File: src/rtl/flash_rom_loader.sv
// Boot loader: copies a ROM image from SPI flash into SRAM,
// then releases the Z80 from reset and hands the SPI pins back.
module flash_rom_loader #(
  parameter logic [23:0] FLASH_BASE = 24'h100000,
  parameter logic [15:0] RAM_BASE   = 16'h4000,
  parameter int          LOAD_BYTES = 2048,
  parameter int          CLK_DIV    = 2,
  parameter int          PWR_CYCLES = 1024
) (
  input  logic        clk,
  input  logic        rst,
  input  logic        reload,
  input  logic        spi_miso,
  output logic        spi_clk,
  output logic        spi_out,
  output logic        spi_cs,
  output logic        spi_oe,
  output logic [15:0] ram_address,
  output logic [7:0]  ram_datain,
  output logic        ram_cs,
  output logic        ram_we,
  output logic        cpu_rst_n,
  output logic        done
);

  localparam int WW = $clog2(PWR_CYCLES + CLK_DIV + 2);
  localparam int DW = $clog2(CLK_DIV + 1);

  localparam logic [WW-1:0] PWR_LAST  = WW'(PWR_CYCLES - 1);
  localparam logic [WW-1:0] HALF_LAST = WW'(CLK_DIV - 1);
  localparam logic [WW-1:0] HALF      = WW'(CLK_DIV);
  localparam logic [DW-1:0] DIV_LAST  = DW'(CLK_DIV - 1);
  localparam logic [15:0]   LAST_IDX  = 16'(LOAD_BYTES - 1);
  localparam logic [31:0]   CMD       = {8'h03, FLASH_BASE};

  typedef enum logic [2:0] {
    PWR_WAIT,
    CS_SETUP,
    SEND,
    RECV,
    FINISH,
    DONE
  } state_t;

  state_t state_q, state_d;

  logic [WW-1:0] wait_q, wait_d;
  logic [DW-1:0] div_q, div_d;
  logic [4:0]    bit_q, bit_d;
  logic [2:0]    rx_q, rx_d;
  logic [7:0]    sh_q, sh_d;
  logic [31:0]   cmd_q, cmd_d;
  logic [15:0]   idx_q, idx_d;

  logic          spi_clk_q, spi_clk_d;
  logic          spi_out_q, spi_out_d;
  logic          spi_cs_q, spi_cs_d;
  logic          spi_oe_q, spi_oe_d;
  logic [15:0]   ram_address_q, ram_address_d;
  logic [7:0]    ram_datain_q, ram_datain_d;
  logic          ram_cs_q, ram_cs_d;
  logic          cpu_rst_n_q, cpu_rst_n_d;
  logic          done_q, done_d;

  logic          tick;
  logic          rise;
  logic          start;
  logic [7:0]    rx_byte;

  assign tick = (div_q == DIV_LAST);
  assign rise = tick && !spi_clk_q;

  // Next-state, SCK generation, shifting and SRAM write pulses
  always_comb begin
    state_d       = state_q;
    wait_d        = wait_q;
    div_d         = div_q;
    bit_d         = bit_q;
    rx_d          = rx_q;
    sh_d          = sh_q;
    cmd_d         = cmd_q;
    idx_d         = idx_q;
    spi_clk_d     = spi_clk_q;
    spi_out_d     = spi_out_q;
    spi_cs_d      = spi_cs_q;
    ram_address_d = ram_address_q;
    ram_datain_d  = ram_datain_q;
    ram_cs_d      = 1'b0;
    start         = 1'b0;
    rx_byte       = {sh_q[6:0], spi_miso};

    unique case (state_q)
      PWR_WAIT: begin
        if (wait_q == PWR_LAST) begin
          start = 1'b1;
        end else begin
          wait_d = wait_q + 1'b1;
        end
      end

      CS_SETUP: begin
        if (wait_q == HALF_LAST) begin
          state_d = SEND;
          div_d   = '0;
          bit_d   = '0;
        end else begin
          wait_d = wait_q + 1'b1;
        end
      end

      SEND: begin
        if (tick) begin
          div_d     = '0;
          spi_clk_d = !spi_clk_q;
          if (rise) begin
            bit_d = bit_q + 1'b1;
            if (bit_q == 5'd31) begin
              state_d   = RECV;
              spi_out_d = 1'b0;
              rx_d      = '0;
            end
          end else begin
            cmd_d     = {cmd_q[30:0], 1'b0};
            spi_out_d = cmd_q[30];
          end
        end else begin
          div_d = div_q + 1'b1;
        end
      end

      RECV: begin
        if (tick) begin
          div_d     = '0;
          spi_clk_d = !spi_clk_q;
          if (rise) begin
            sh_d = rx_byte;
            rx_d = rx_q + 1'b1;
            if (rx_q == 3'd7) begin
              ram_datain_d  = rx_byte;
              ram_address_d = RAM_BASE + idx_q;
              ram_cs_d      = 1'b1;
              idx_d         = idx_q + 1'b1;
              if (idx_q == LAST_IDX) begin
                state_d = FINISH;
                wait_d  = '0;
              end
            end
          end
        end else begin
          div_d = div_q + 1'b1;
        end
      end

      FINISH: begin
        if (wait_q == HALF) begin
          state_d = DONE;
        end else begin
          wait_d = wait_q + 1'b1;
          if (wait_q == HALF_LAST) begin
            spi_clk_d = 1'b0;
            spi_cs_d  = 1'b1;
          end
        end
      end

      DONE: begin
        spi_cs_d  = 1'b1;
        spi_clk_d = 1'b0;
        if (reload) begin
          start = 1'b1;
        end
      end

      default: begin
        state_d = PWR_WAIT;
      end
    endcase

    if (start) begin
      state_d   = CS_SETUP;
      wait_d    = '0;
      idx_d     = '0;
      cmd_d     = CMD;
      spi_cs_d  = 1'b0;
      spi_clk_d = 1'b0;
      spi_out_d = CMD[31];
    end

    done_d      = (state_d == DONE);
    cpu_rst_n_d = (state_d == DONE);
    spi_oe_d    = (state_d != DONE);
  end

  // State and output registers, async active-low reset
  always_ff @(posedge clk or negedge rst) begin
    if (!rst) begin
      state_q       <= PWR_WAIT;
      wait_q        <= '0;
      div_q         <= '0;
      bit_q         <= '0;
      rx_q          <= '0;
      sh_q          <= '0;
      cmd_q         <= '0;
      idx_q         <= '0;
      spi_clk_q     <= 1'b0;
      spi_out_q     <= 1'b0;
      spi_cs_q      <= 1'b1;
      spi_oe_q      <= 1'b1;
      ram_address_q <= RAM_BASE;
      ram_datain_q  <= '0;
      ram_cs_q      <= 1'b0;
      cpu_rst_n_q   <= 1'b0;
      done_q        <= 1'b0;
    end else begin
      state_q       <= state_d;
      wait_q        <= wait_d;
      div_q         <= div_d;
      bit_q         <= bit_d;
      rx_q          <= rx_d;
      sh_q          <= sh_d;
      cmd_q         <= cmd_d;
      idx_q         <= idx_d;
      spi_clk_q     <= spi_clk_d;
      spi_out_q     <= spi_out_d;
      spi_cs_q      <= spi_cs_d;
      spi_oe_q      <= spi_oe_d;
      ram_address_q <= ram_address_d;
      ram_datain_q  <= ram_datain_d;
      ram_cs_q      <= ram_cs_d;
      cpu_rst_n_q   <= cpu_rst_n_d;
      done_q        <= done_d;
    end
  end

  assign spi_clk     = spi_clk_q;
  assign spi_out     = spi_out_q;
  assign spi_cs      = spi_cs_q;
  assign spi_oe      = spi_oe_q;
  assign ram_address = ram_address_q;
  assign ram_datain  = ram_datain_q;
  assign ram_cs      = ram_cs_q;
  assign ram_we      = ram_cs_q;
  assign cpu_rst_n   = cpu_rst_n_q;
  assign done        = done_q;

endmodule

File: config.mk
export PLATFORM = asap7
export DESIGN_NAME = flash_rom_loader
export DESIGN_NICKNAME = d
export VERILOG_FILES = /design/src/rtl/flash_rom_loader.sv
export SDC_FILE = /design/constraint.sdc
export NUM_CORES = 1
export LEC_CHECK = 0
export BUFFER_PORTS_ARGS = -buffer_cell BUFx2_ASAP7_75t_R
export CORE_MARGIN = 1
export CORE_UTILIZATION = 40
export CORNER = TC
export DETAILED_ROUTE_END_ITERATION = 8
export SLEW_MARGIN = 40
export SYNTH_ARGS = -nofsm -noshare
export SYNTH_HDL_FRONTEND = slang
export SYNTH_SLANG_ARGS = --single-unit
File: constraint.sdc
# times in ps, capacitances in fF
create_clock -name clk -period 390 [get_ports clk]
set_input_delay 39 -clock clk [delete_from_list [all_inputs] [get_ports clk]]
set_output_delay 39 -clock clk [all_outputs]
set_load 5 [all_outputs]
-- After elaboration in Yosys (flattened, before gate mapping)
Index checks and enable logic that the tools add are counted.
- output and inout bits: 32
- input port bits: 4
- word-level logic and storage cells: 143
- bits in registers: 108
- reductions and logical operators: 27
- equal/unequal tests: 31
- multiplexer cells: 63
- add/subtract/negate cells: 6
- operators with widths (kind ; number):
    31-bit 2-to-1 mux ; 4
    11-bit 2-to-1 mux ; 8
    16-bit 2-to-1 mux ; 5
    3-bit 2-to-1 mux ; 15
    11-bit one-hot mux with 4 select lines ; 1
    3-bit inequality test (second input constant) ; 9
    1-bit 2-to-1 mux ; 18
    15-bit by 16-bit adder with 16-bit output (first input constant) ; 1
    16-bit by 1-bit adder with 16-bit output (second input constant) ; 1
    16-bit by 11-bit == test with 1-bit output (second input constant) ; 1
    4-bit AND reduction ; 4
    2-bit nonzero test ; 8
    5-bit 2-to-1 mux ; 3
    3-bit one-hot mux with 5 select lines ; 1
    3-bit == test (second input constant) ; 4
    2-bit inequality test (second input constant) ; 6
    3-bit AND reduction ; 4
    11-bit by 1-bit adder with 11-bit output (second input constant) ; 1
    11-bit by 1-bit == test with 1-bit output (second input constant) ; 1
    11-bit by 10-bit == test with 1-bit output (second input constant) ; 1
    11-bit by 2-bit == test with 1-bit output (second input constant) ; 1
    5-bit one-hot mux with 2 select lines ; 1
    8-bit AND reduction ; 1
    3-bit by 2-bit == test with 1-bit output (second input constant) ; 2
    other kinds (22) ; 26

-- Depth between registers and ports, before layout
Gate-level depths: netlist of run 1.
- word-level depth: 8
- mapped depth: 9
- mapped depth without buffers: 6

-- Least setup slack after synthesis of run 1
Ideal clock, no wire load.
- path type: reg2reg
- from: register spi_clk_q (netlist: spi_clk)
- to: register idx_q[6]
- buffers on the path: 1
- library setup time: 19.9 ps
- clock period less this slack: 337.7 ps
- path slack: 52.3 ps
- cell stages (with the launch flop): 8
- data arrival time: 317.7 ps
- data required time: 370.1 ps
- path through: DFFASRHQNx1 > INVx1 > OR5x1 > BUFx2 > OR5x1 > OR3x1 > NAND2x1 > OA211x2
- word-level cells in the longest chain between the ends: 4
- RTL lines (element ; RTL line ; RTL):
    start, declared ; 55 ; logic spi_clk_q, spi_clk_d;
    start signal, assigned ; 223 ; spi_clk_q <= spi_clk_d;
    1-bit logical NOT ; 71 ; assign rise = tick && !spi_clk_q;
    1-bit logical AND ; 71 ;
    2-bit nonzero test (no line) ; -- ;
    4-bit AND reduction (no line) ; -- ;
    end signal, assigned ; 222 ; idx_q <= idx_d;
    end, declared ; 53 ; logic [15:0] idx_q, idx_d;
Every way passes these cells.
A chain may end at the register's enable or synchronous reset.

-- Worst setup path in the final report of run 1
- from: register rx_q[0]
- to: register wait_q[7]
- word-level cells in the longest chain between the ends: 3
- RTL lines (element ; RTL line ; RTL):
    start, declared ; 50 ; logic [2:0] rx_q, rx_d;
    start signal, assigned ; 219 ; rx_q <= rx_d;
    3-bit == test ; 138 ; if (rx_q == 3'd7) begin
    3-bit inequality test (no line) ; -- ;
    8-bit AND reduction (no line) ; -- ;
    end signal, assigned ; 216 ; wait_q <= wait_d;
    end, declared ; 47 ; logic [WW-1:0] wait_q, wait_d;
Every way passes these cells.

==> results.ini, run 1 <==
[worst_hold_path]
holdCritPathClass=in2async

[run_status]
outcome=completed

[sta]
fmaxAchievable_mhz=2780
setup_tns_ps=0
slew_violations=0
timing.final.ws_setup_ps=29.7
fin_skew_ps=4.59
period_share_pct=92.4
relSlewSlack_pct=71.2
hold_viol_final=0
setup_violations=0
rsz0062_at_grt=no
worst_pin_slew_ps=92.1
fin_crit_ps=360

[job]
cap_violations=0

[grt]
grt_first_pass_wirelength_mm=1.87
grt_pass1_vias=4005
grt_overflow_total=0
grt_max_degree=59
track_usage_pct=6.70

[final_layout]
final_cell_mix=88 x DFFASRHQNx1, 88 x TIEHIx1, 59 x INVx1, 52 x NAND2x1, 38 x BUFx2
finalNetCount=572
syn_to_final_growth_pct=18.5
diodes=0
layout-drive-gt1-share_pct=25.8

[detailed_routing]
drt-total-wl_mm=1.11
routedWlPerCell_um=1.67
via_per_inst=6.50
num_vias=4321
first_pass_iters=2
detail-route-antenna-nets=0
drt_iter0_markers=111
drc=0

[placed_design]
place_hpwl_um=788
port_buffers=35
gp_congestion=0.555
pre_cts_ws_ps=40.2

[setup_path]
crit_path_end_kind=flip-flop
crit_family=simple AND/OR/NAND/NOR gates
startpoint_type=flip-flop
slowest_delay_ps=74
path_cells=OR2x2 -> OR5x1 -> OA31x2 -> AOI211x1 -> BUFx3 -> AND4x1 -> AO21x1
crit_slowest_cell=OR5x1
arrival_ps=409
crit_fanout=8
required_ps=439
path_buf_inv=1
crit_type=reg2reg

[cts]
clockBufferDepth=2
cts-resized-gates=0
clk_latency_ps=65
cts_tree=built
cts_root_buf=BUFx4
cts_buffers=9
cts-htree-levels=3
path_clk_slew_ps=27
cts.sinks=88

[logic_synthesis]
synth.area.top_cells=DFFASRHQNx1 52%, NAND2x1 7.1%, OA21x2 5.3%
synthFlopType=DFFASRHQNx1
synth_top_area_share_pct=52.2
ys_seq_area_share_pct=52.2
async_reset_ff_share_pct=100
synth-seq-cells=88
synth.distinct_cells=30
yosysTopAreaCell=DFFASRHQNx1
syn-instance-count=434
synth.avg_cell_area_um2=0.147
yosys_warnings=1
synth_area_um2=63.8

[pwr]
p_leak_nw=62.5
power_density_nw_per_um2=4570
ir_drop_mv=1.43

[die]
initial_utilization_pct=40.9
io_pins=36
core_um2=156
dieArea_um2=214
rows=46
die_h_um=14.6
dieWidth_um=14.6

tightest hold or removal path: stages:
cell     delay (ps)
BUFx2            13
BUFx3            23
BUFx16f          26
cell families (layout without fill, tap and decap cells):
group,after synthesis,in the layout,share of synthesized area (%)
other,1,88,0.0685
xor gates and xnor gates,4,4,1.00
buffers and inverters,81,133,6.85
DFF,88,88,52.2
AOI/OAI and AO/OA,102,102,17.0
and+or+nand+nor,158,158,22.8
sequential cells by signal (all words and copies together), names as in the netlist:
register     count
bit_q            5
cmd_q           11
div_q            2
done             1
idx_q           16
ram_address     16
ram_cs           1
ram_datain       8
rx_q             3
sh_q             7
spi_clk          1
spi_cs           1
spi_oe           1
spi_out          1
state_q          3
wait_q          11
synth_stat cells (10+ instances only):
master	number
OR3x1	17
OA211x2	10
OA21x2	33
AND2x2	12
OR2x2	12
NAND2x1	52
AND4x1	12
BUFx2	14
INVx1	60
DFFASRHQNx1	88
AND3x1	27
OAI21x1	13
AO21x1	29
power by group:
group          switching [mW]  internal (mW)
Combinational          0.0121        0.00305
Sequential                  0          0.150
Clock                  0.0911         0.0897
Total                   0.103          0.243
final timing paths:
check	startpoint	endpoint	slack (ps)	cells past startpoint
worst max-delay path	rx_q[0]	wait_q[7]	30	7
worst min-delay path	rst	ram_address[5]	5	3
worst max register to register	rx_q[0]	wait_q[7]	30	7
worst min register to register	div_q[0]	div_q[0]	59	1
max in group asynchronous	rst	spi_oe	341	3
min in group clk	spi_miso	sh_q[0]	14	3
area by class of cell:
cell class	count	area (µm²)
Inverter	60	2.64
Sequential cell	88	33.4
Multi-Input combinational cell	264	26.1
Fill cell	798	80.6
Tie cell	88	3.85
Tap cell	92	2.68
Clock inverter	2	0.190
Clock buffer	14	1.81
Timing Repair Buffer	57	5.03
per-stage QoR:
stage	utilization [%]	power (mW)	std cells	hold slack, ps	instance area [µm²]
2_1_floorplan	-	0.161	521	12.3	67.7
3_3_place_gp	46.6	0.168	644	58.5	72.8
3_5_place_dp	46.6	0.168	644	59.8	72.8
4_1_cts	47.9	0.347	661	1.17	74.8
5_1_grt	48.4	0.359	665	2.88	75.6
6_report	48.4	0.346	665	4.92	75.6
routing by layer:
| metal | global-route usage [%] | vias up | wire length, µm |
|---|---|---|---|
| M1 | - | 1645 | - |
| M5 | 2.17 | 0 | 25 |
| M2 | 16.1 | 2445 | 464 |
| M3 | 12.7 | 206 | 523 |
| M6 | 0 | 0 | 0 |
| M4 | 2.07 | 25 | 99 |
| M7 | 0 | - | 0 |
timing repair:
action                                 CTS  global route
setup buffers                            0             0
hold buffers                             1             2
endpoints found under the hold margin    1            37
No activity file was read; power rests on OpenSTA's default activity.
==> run 2: changes to the inputs <==
--- a/config.mk
+++ b/config.mk
@@ -10,6 +10,7 @@
 export CORE_UTILIZATION = 40
 export CORNER = TC
 export DETAILED_ROUTE_END_ITERATION = 8
+export PLACE_DENSITY = 0.59
 export SLEW_MARGIN = 40
 export SYNTH_ARGS = -nofsm -noshare
 export SYNTH_HDL_FRONTEND = slang
==> run 2 against run 1 <==
Net effect: clock power decreased by 14%; final cell count unchanged; maximum frequency increased by 1.7%; non-clock buffer count unchanged; clock skew increased by 0.76 ps; critical path depth decreased by 1; flip-flop and latch count unchanged; hold slack improved by 6.7 ps; via count increased by 0.67%; cell area decreased by 0.60%; power decreased by 7.7%; largest power group unchanged.
==> results.ini, run 2 (synthesized netlist as in run 1, its figures left out) <==
[run_status]
outcome=completed  ; unchanged

[setup_path]
crit_start=rx_q[0]  ; unchanged
reg2reg_from=rx_q[0]  ; unchanged
endpoint=idx_q[6]  ; was wait_q[7]
crit_path_end_kind=flip-flop  ; unchanged
crit_type=reg2reg  ; unchanged
crit_family=simple AND/OR/NAND/NOR gates  ; unchanged
slowest_delay_ps=74  ; about the same
crit_slowest_cell=OR5x1  ; unchanged
path_cells=OR2x2 -> OR5x1 -> OR5x1 -> OR3x1 -> NAND2x1 -> OA211x2  ; was OR2x2 -> OR5x1 -> OA31x2 -> AOI211x1 -> BUFx3 -> AND4x1 -> AO21x1
cp_num_cells=6  ; was 7
crit_fanout=8  ; unchanged
required_ps=439  ; about the same
startpoint_type=flip-flop  ; unchanged
path_buf_inv=0  ; was 1
rr_endpoint=idx_q[6]  ; was wait_q[7]
arrival_ps=403  ; was 409 ps
crit_top_cell=OR5x1
rr_worst_depth=6  ; was 7
r2r_slack_ps=36  ; was 30 ps

[cts]
cts_root_buf=BUFx4  ; unchanged
clk_latency_ps=66  ; was 65 ps
cts.sinks=88  ; unchanged
cts-htree-levels=3  ; unchanged
postCtsSetupBuffers=0  ; unchanged
path_clk_slew_ps=28  ; was 27 ps
cts_tree=built  ; unchanged
clockBufferDepth=2  ; unchanged
cts_buffers=9  ; unchanged
cts-resized-gates=0  ; unchanged

[grt]
grt_first_pass_wirelength_mm=1.84  ; was 1.87 mm
grt_pass1_vias=3991  ; was 4005
grt_overflow_total=0  ; unchanged
track_usage_pct=6.61  ; was 6.70%
grt_max_degree=57  ; was 59

[worst_hold_path]
holdCritPathClass=in2reg  ; was in2async

[detailed_routing]
detail-route-antenna-nets=0  ; unchanged
drt_iter0_markers=124  ; was 111
drc=0  ; unchanged
first_pass_iters=3  ; was 2
routedWlPerCell_um=1.68  ; was 1.67 µm
num_vias=4350  ; was 4321
via_per_inst=6.54  ; was 6.50
drt-total-wl_mm=1.12  ; was 1.11 mm

[die]
initial_utilization_pct=40.9  ; unchanged
rows=46  ; unchanged
die_h_um=14.6  ; unchanged
core_um2=156  ; unchanged
dieArea_um2=214  ; unchanged
dieWidth_um=14.6  ; unchanged
io_pins=36  ; unchanged

[pwr]
power_density_nw_per_um2=4250  ; was 4570 nW/µm²
ir_drop_mv=2.02  ; was 1.43 mV
p_leak_nw=61.6  ; was 62.5 nW

[sta]
timing.final.ws_setup_ps=35.8  ; was 29.7 ps
rsz0062_at_grt=no  ; unchanged
setup_tns_ps=0  ; unchanged
hold_viol_final=0  ; unchanged
fin_skew_ps=5.34  ; was 4.59 ps
fin_crit_ps=354  ; was 360 ps
period_share_pct=90.8  ; was 92.4%
slew_violations=0  ; unchanged
setup_violations=0  ; unchanged
relSlewSlack_pct=70.5  ; was 71.2%
worst_pin_slew_ps=94.6  ; was 92.1 ps
fmaxAchievable_mhz=2820  ; was 2780 MHz

[final_layout]
diodes=0  ; unchanged
finalNetCount=572  ; unchanged
final_cell_mix=88 x DFFASRHQNx1, 88 x TIEHIx1, 59 x INVx1, 52 x NAND2x1, 38 x BUFx2  ; unchanged
syn_to_final_growth_pct=17.7  ; was 18.5%
layout-drive-gt1-share_pct=25.8  ; unchanged
finalInstanceArea_um2=75.2  ; was 75.6 µm²

[placed_design]
pre_cts_ws_ps=44.6  ; was 40.2 ps
gp_congestion=0.574  ; was 0.555
port_buffers=35  ; unchanged
placed_area_um2=72.7  ; was 72.8 µm²
place_hpwl_um=786  ; was 788 µm

[job]
cap_violations=0  ; unchanged

[run 2: cell count changes in the layout (fill, tap and decap cells not counted), sizes merged]
cell / delta
BUF: -4
INV: +4
[run 2: layer usage]
| metal | vias up | wire length, µm | track usage (%) |
|---|---|---|---|
| M7 | - | 0 | 0 |
| M6 | 0 | 0 | 0 |
| M5 | 0 | 23 | 1.63 |
| M4 | 27 | 97 | 2.62 |
| M3 | 190 | 539 | 12.7 |
| M2 | 2488 | 458 | 15.6 |
| M1 | 1645 | - | - |
[run 2: worst min path at each step]
stage	startpoint	end	slack (ps)	depth (start not counted)
2_1_floorplan	rst	ram_address[14]	12	0
3_3_place_gp	cmd_q[20]	cmd_q[20]	59	1
3_5_place_dp	div_q[0]	div_q[0]	60	1
4_1_cts	spi_miso	sh_q[0]	9	3
5_1_grt	spi_miso	sh_q[0]	6	3
6_report	spi_miso	sh_q[0]	12	3
[run 2: cell type report]
class,instances,area (µm²)
clock inverter,6,0.525
inverter,60,2.64
fill,779,81.1
tap,92,2.68
multi-input combinational,264,26.1
sequential,88,33.4
timing repair buffer,57,4.96
tie,88,3.85
clock buffer,10,1.09
[run 2: repair_timing]
action / in CTS / in global routing
endpoints found under the hold margin: 3 / 19
endpoints found under the setup margin: 0 / 0
hold buffers: 2 / 2
[run 2: where the power goes]
part	internal [mW]	leakage (nW)	total, mW	switching [mW]
Sequential	0.150	12.9	0.150	0
Combinational	0.00274	46.8	0.0148	0.0120
Clock	0.0578	1.93	0.155	0.0969
[run 2: worst reg2reg max path, stage delays in order (launching register included)]
cell	delay [ps]
DFFASRHQNx1	73
OR2x2	35
OR5x1	74
OR5x1	74
OR3x1	41
NAND2x1	12
OA211x2	28
[run 2: per-stage QoR]
step / hold slack (ps) / power [mW] / utilization [%] / cells
after floorplan: 12.3 / 0.161 / - / 521
after global placement: 58.6 / 0.167 / 46.5 / 643
after detailed placement: 60.3 / 0.168 / 46.5 / 643
after CTS: 9.46 / 0.320 / 47.7 / 661
after global routing: 5.54 / 0.332 / 48.1 / 665
final: 11.7 / 0.319 / 48.1 / 665
==> run 3: changes to the inputs <==
--- a/config.mk
+++ b/config.mk
@@ -5,11 +5,12 @@
 export SDC_FILE = /design/constraint.sdc
 export NUM_CORES = 1
 export LEC_CHECK = 0
-export BUFFER_PORTS_ARGS = -buffer_cell BUFx2_ASAP7_75t_R
+export BUFFER_PORTS_ARGS = -buffer_cell BUFx4_ASAP7_75t_R
 export CORE_MARGIN = 1
 export CORE_UTILIZATION = 40
 export CORNER = TC
 export DETAILED_ROUTE_END_ITERATION = 8
+export HOLD_SLACK_MARGIN = 5.0
 export PLACE_DENSITY = 0.59
 export SLEW_MARGIN = 40
 export SYNTH_ARGS = -nofsm -noshare
==> run 3 against run 2 <==
Net effect: non-clock buffer count did not move; clock skew is 0.72 ps lower; clock-buffer cell count stayed put; die area did not move; critical endpoint is now wait_q[10]; largest cell class unchanged.
==> results.ini, run 3 (synthesized netlist as in run 1, its figures left out) <==
[setup_path]
rr_worst_depth=6  ; unchanged
required_ps=440  ; was 439 ps
crit_path_end_kind=flip-flop  ; unchanged
arrival_ps=411  ; was 403 ps
rr_endpoint=wait_q[10]  ; was idx_q[6]
crit_fanout=10  ; was 8
crit_start=rx_q[0]  ; unchanged
reg2reg_from=rx_q[0]  ; unchanged
r2r_slack_ps=29  ; was 36 ps
startpoint_type=flip-flop  ; unchanged
crit_type=reg2reg  ; unchanged

[worst_hold_path]
hold_path.startpoint=spi_miso  ; unchanged
whs_path_depth=3  ; unchanged
holdCritPathClass=in2reg  ; unchanged
min_to=sh_q[0]  ; unchanged

[final_layout]
diodes=0  ; unchanged
final_cell_mix=88 x DFFASRHQNx1, 88 x TIEHIx1, 59 x INVx1, 52 x NAND2x1, 44 x BUFx4  ; was 88 x DFFASRHQNx1, 88 x TIEHIx1, 59 x INVx1, 52 x NAND2x1, 38 x BUFx2
finalNetCount=572  ; unchanged
layout-drive-gt1-share_pct=25.8  ; unchanged
utilization_pct=48.7  ; was 48.1%
syn_to_final_growth_pct=19.3  ; was 17.7%

[die]
rows=46  ; unchanged
dieArea_um2=214  ; unchanged
core_um2=156  ; unchanged
io_pins=36  ; unchanged
initial_utilization_pct=40.9  ; unchanged
dieWidth_um=14.6  ; unchanged
die_h_um=14.6  ; unchanged

[placed_design]
place_hpwl_um=798  ; was 786 µm
gp_congestion=0.554  ; was 0.574
port_buffers=35  ; unchanged

[pwr]
ir_drop_mv=1.85  ; was 2.02 mV
power_density_nw_per_um2=4210  ; was 4250 nW/µm²
total_power_uw=321  ; was 319 µW
p_leak_nw=64.9  ; was 61.6 nW

[cts]
cts_buffers=9  ; unchanged
clk_latency_ps=67  ; was 66 ps
path_clk_slew_ps=29  ; was 28 ps
cts-htree-levels=3  ; unchanged
cts_tree=built  ; unchanged
cts.sinks=88  ; unchanged
cts-resized-gates=0  ; unchanged
cts_root_buf=BUFx4  ; unchanged
clockBufferDepth=2  ; unchanged

[job]
cap_violations=0  ; unchanged

[detailed_routing]
drt-total-wl_mm=1.12  ; about the same
via_per_inst=6.46  ; was 6.54
wl_m2_um=479  ; was 458 µm
num_vias=4297  ; was 4350
drc=0  ; unchanged
route.m4.wl_um=77  ; was 97 µm
detail-route-antenna-nets=0  ; unchanged
drt_iter0_markers=149  ; was 124
wl_m3_um=535  ; was 539 µm
routedWlPerCell_um=1.68  ; about the same
first_pass_iters=3  ; unchanged

[grt]
grt_max_degree=74  ; was 57
m3_usage_pct=12.9  ; was 12.7%
grt_pass1_vias=3935  ; was 3991
grtUsagem4_pct=2.48  ; was 2.62%
track_usage_pct=6.69  ; was 6.61%
busiest_layer=M2  ; unchanged
grt_first_pass_wirelength_mm=1.86  ; was 1.84 mm
grt_overflow_total=0  ; unchanged
m2_usage_pct=15.8  ; was 15.6%

[sta]
worst_pin_slew_ps=102  ; was 94.6 ps
fin_skew_ps=4.62  ; was 5.34 ps
fin_crit_ps=361  ; was 354 ps
period_share_pct=92.5  ; was 90.8%
setup_tns_ps=0  ; unchanged
fmaxAchievable_mhz=2770  ; was 2820 MHz
rsz0062_at_grt=no  ; unchanged
setup_violations=0  ; unchanged
relSlewSlack_pct=68.1  ; was 70.5%
hold_viol_final=0  ; unchanged
slew_violations=0  ; unchanged

[run_status]
outcome=completed  ; unchanged

[run 3: changes by cell type in the layout (fill, tap and decap cells not counted)]
cell	before	now
BUFx4	9	44
BUFx2	38	4
BUFx12f	2	1
BUFx16f	0	1
BUFx6f	3	2
[run 3: report_power, final]
group	leakage (nW)	switching, mW	total, mW	internal [mW]
registers	12.9	0	0.150	0.150
clock network	1.93	0.0980	0.156	0.0578
logic	50.1	0.0119	0.0150	0.00303
[run 3: cell type report]
type	instances	area (µm²)
Clock buffer	10	1.09
Tie cell	88	3.85
Fill cell	824	80.1
Multi-Input combinational cell	264	26.1
Clock inverter	6	0.525
Sequential cell	88	33.4
Tap cell	92	2.68
Timing Repair Buffer	57	5.96
Inverter	60	2.64
[run 3: what timing repair did]
item                      CTS  global route
hold endpoints to repair    2            20
setup buffers               0             0
hold buffers                2             2
[run 3: worst max path at each step]
| stage | endpoint |
|---|---|
| global placement | wait_q[10] |
| finish | wait_q[10] |
| detailed placement | wait_q[10] |
| global route | wait_q[10] |
| floorplan | idx_q[6] |
| CTS | wait_q[10] |
[run 3: critical path: stages (launching register included)]
cell         delay [ps]
DFFASRHQNx1          73
OR2x2                35
OR5x1                72
OA31x2               39
AOI211x1             53
AND5x1               52
AO21x1               18
[run 3: per-stage QoR]
stage	std cells	hold slack (ps)	cell area, µm²	setup WS, ps
detailed placement	643	59.4	73.7	35.7
global route	665	11.2	76.2	15.5
global placement	643	58.7	73.7	39.0
CTS	661	15.3	75.5	30.9
floorplan	521	12.3	67.7	52.3
finish	665	16.0	76.2	29.1
[run 3: metal layers]
metal,vias to the layer above,share of wire [%]
M6,0,0
M7,-,0
M2,2464,43
M3,158,48
M4,30,6.9
M5,0,2.2
M1,1645,-
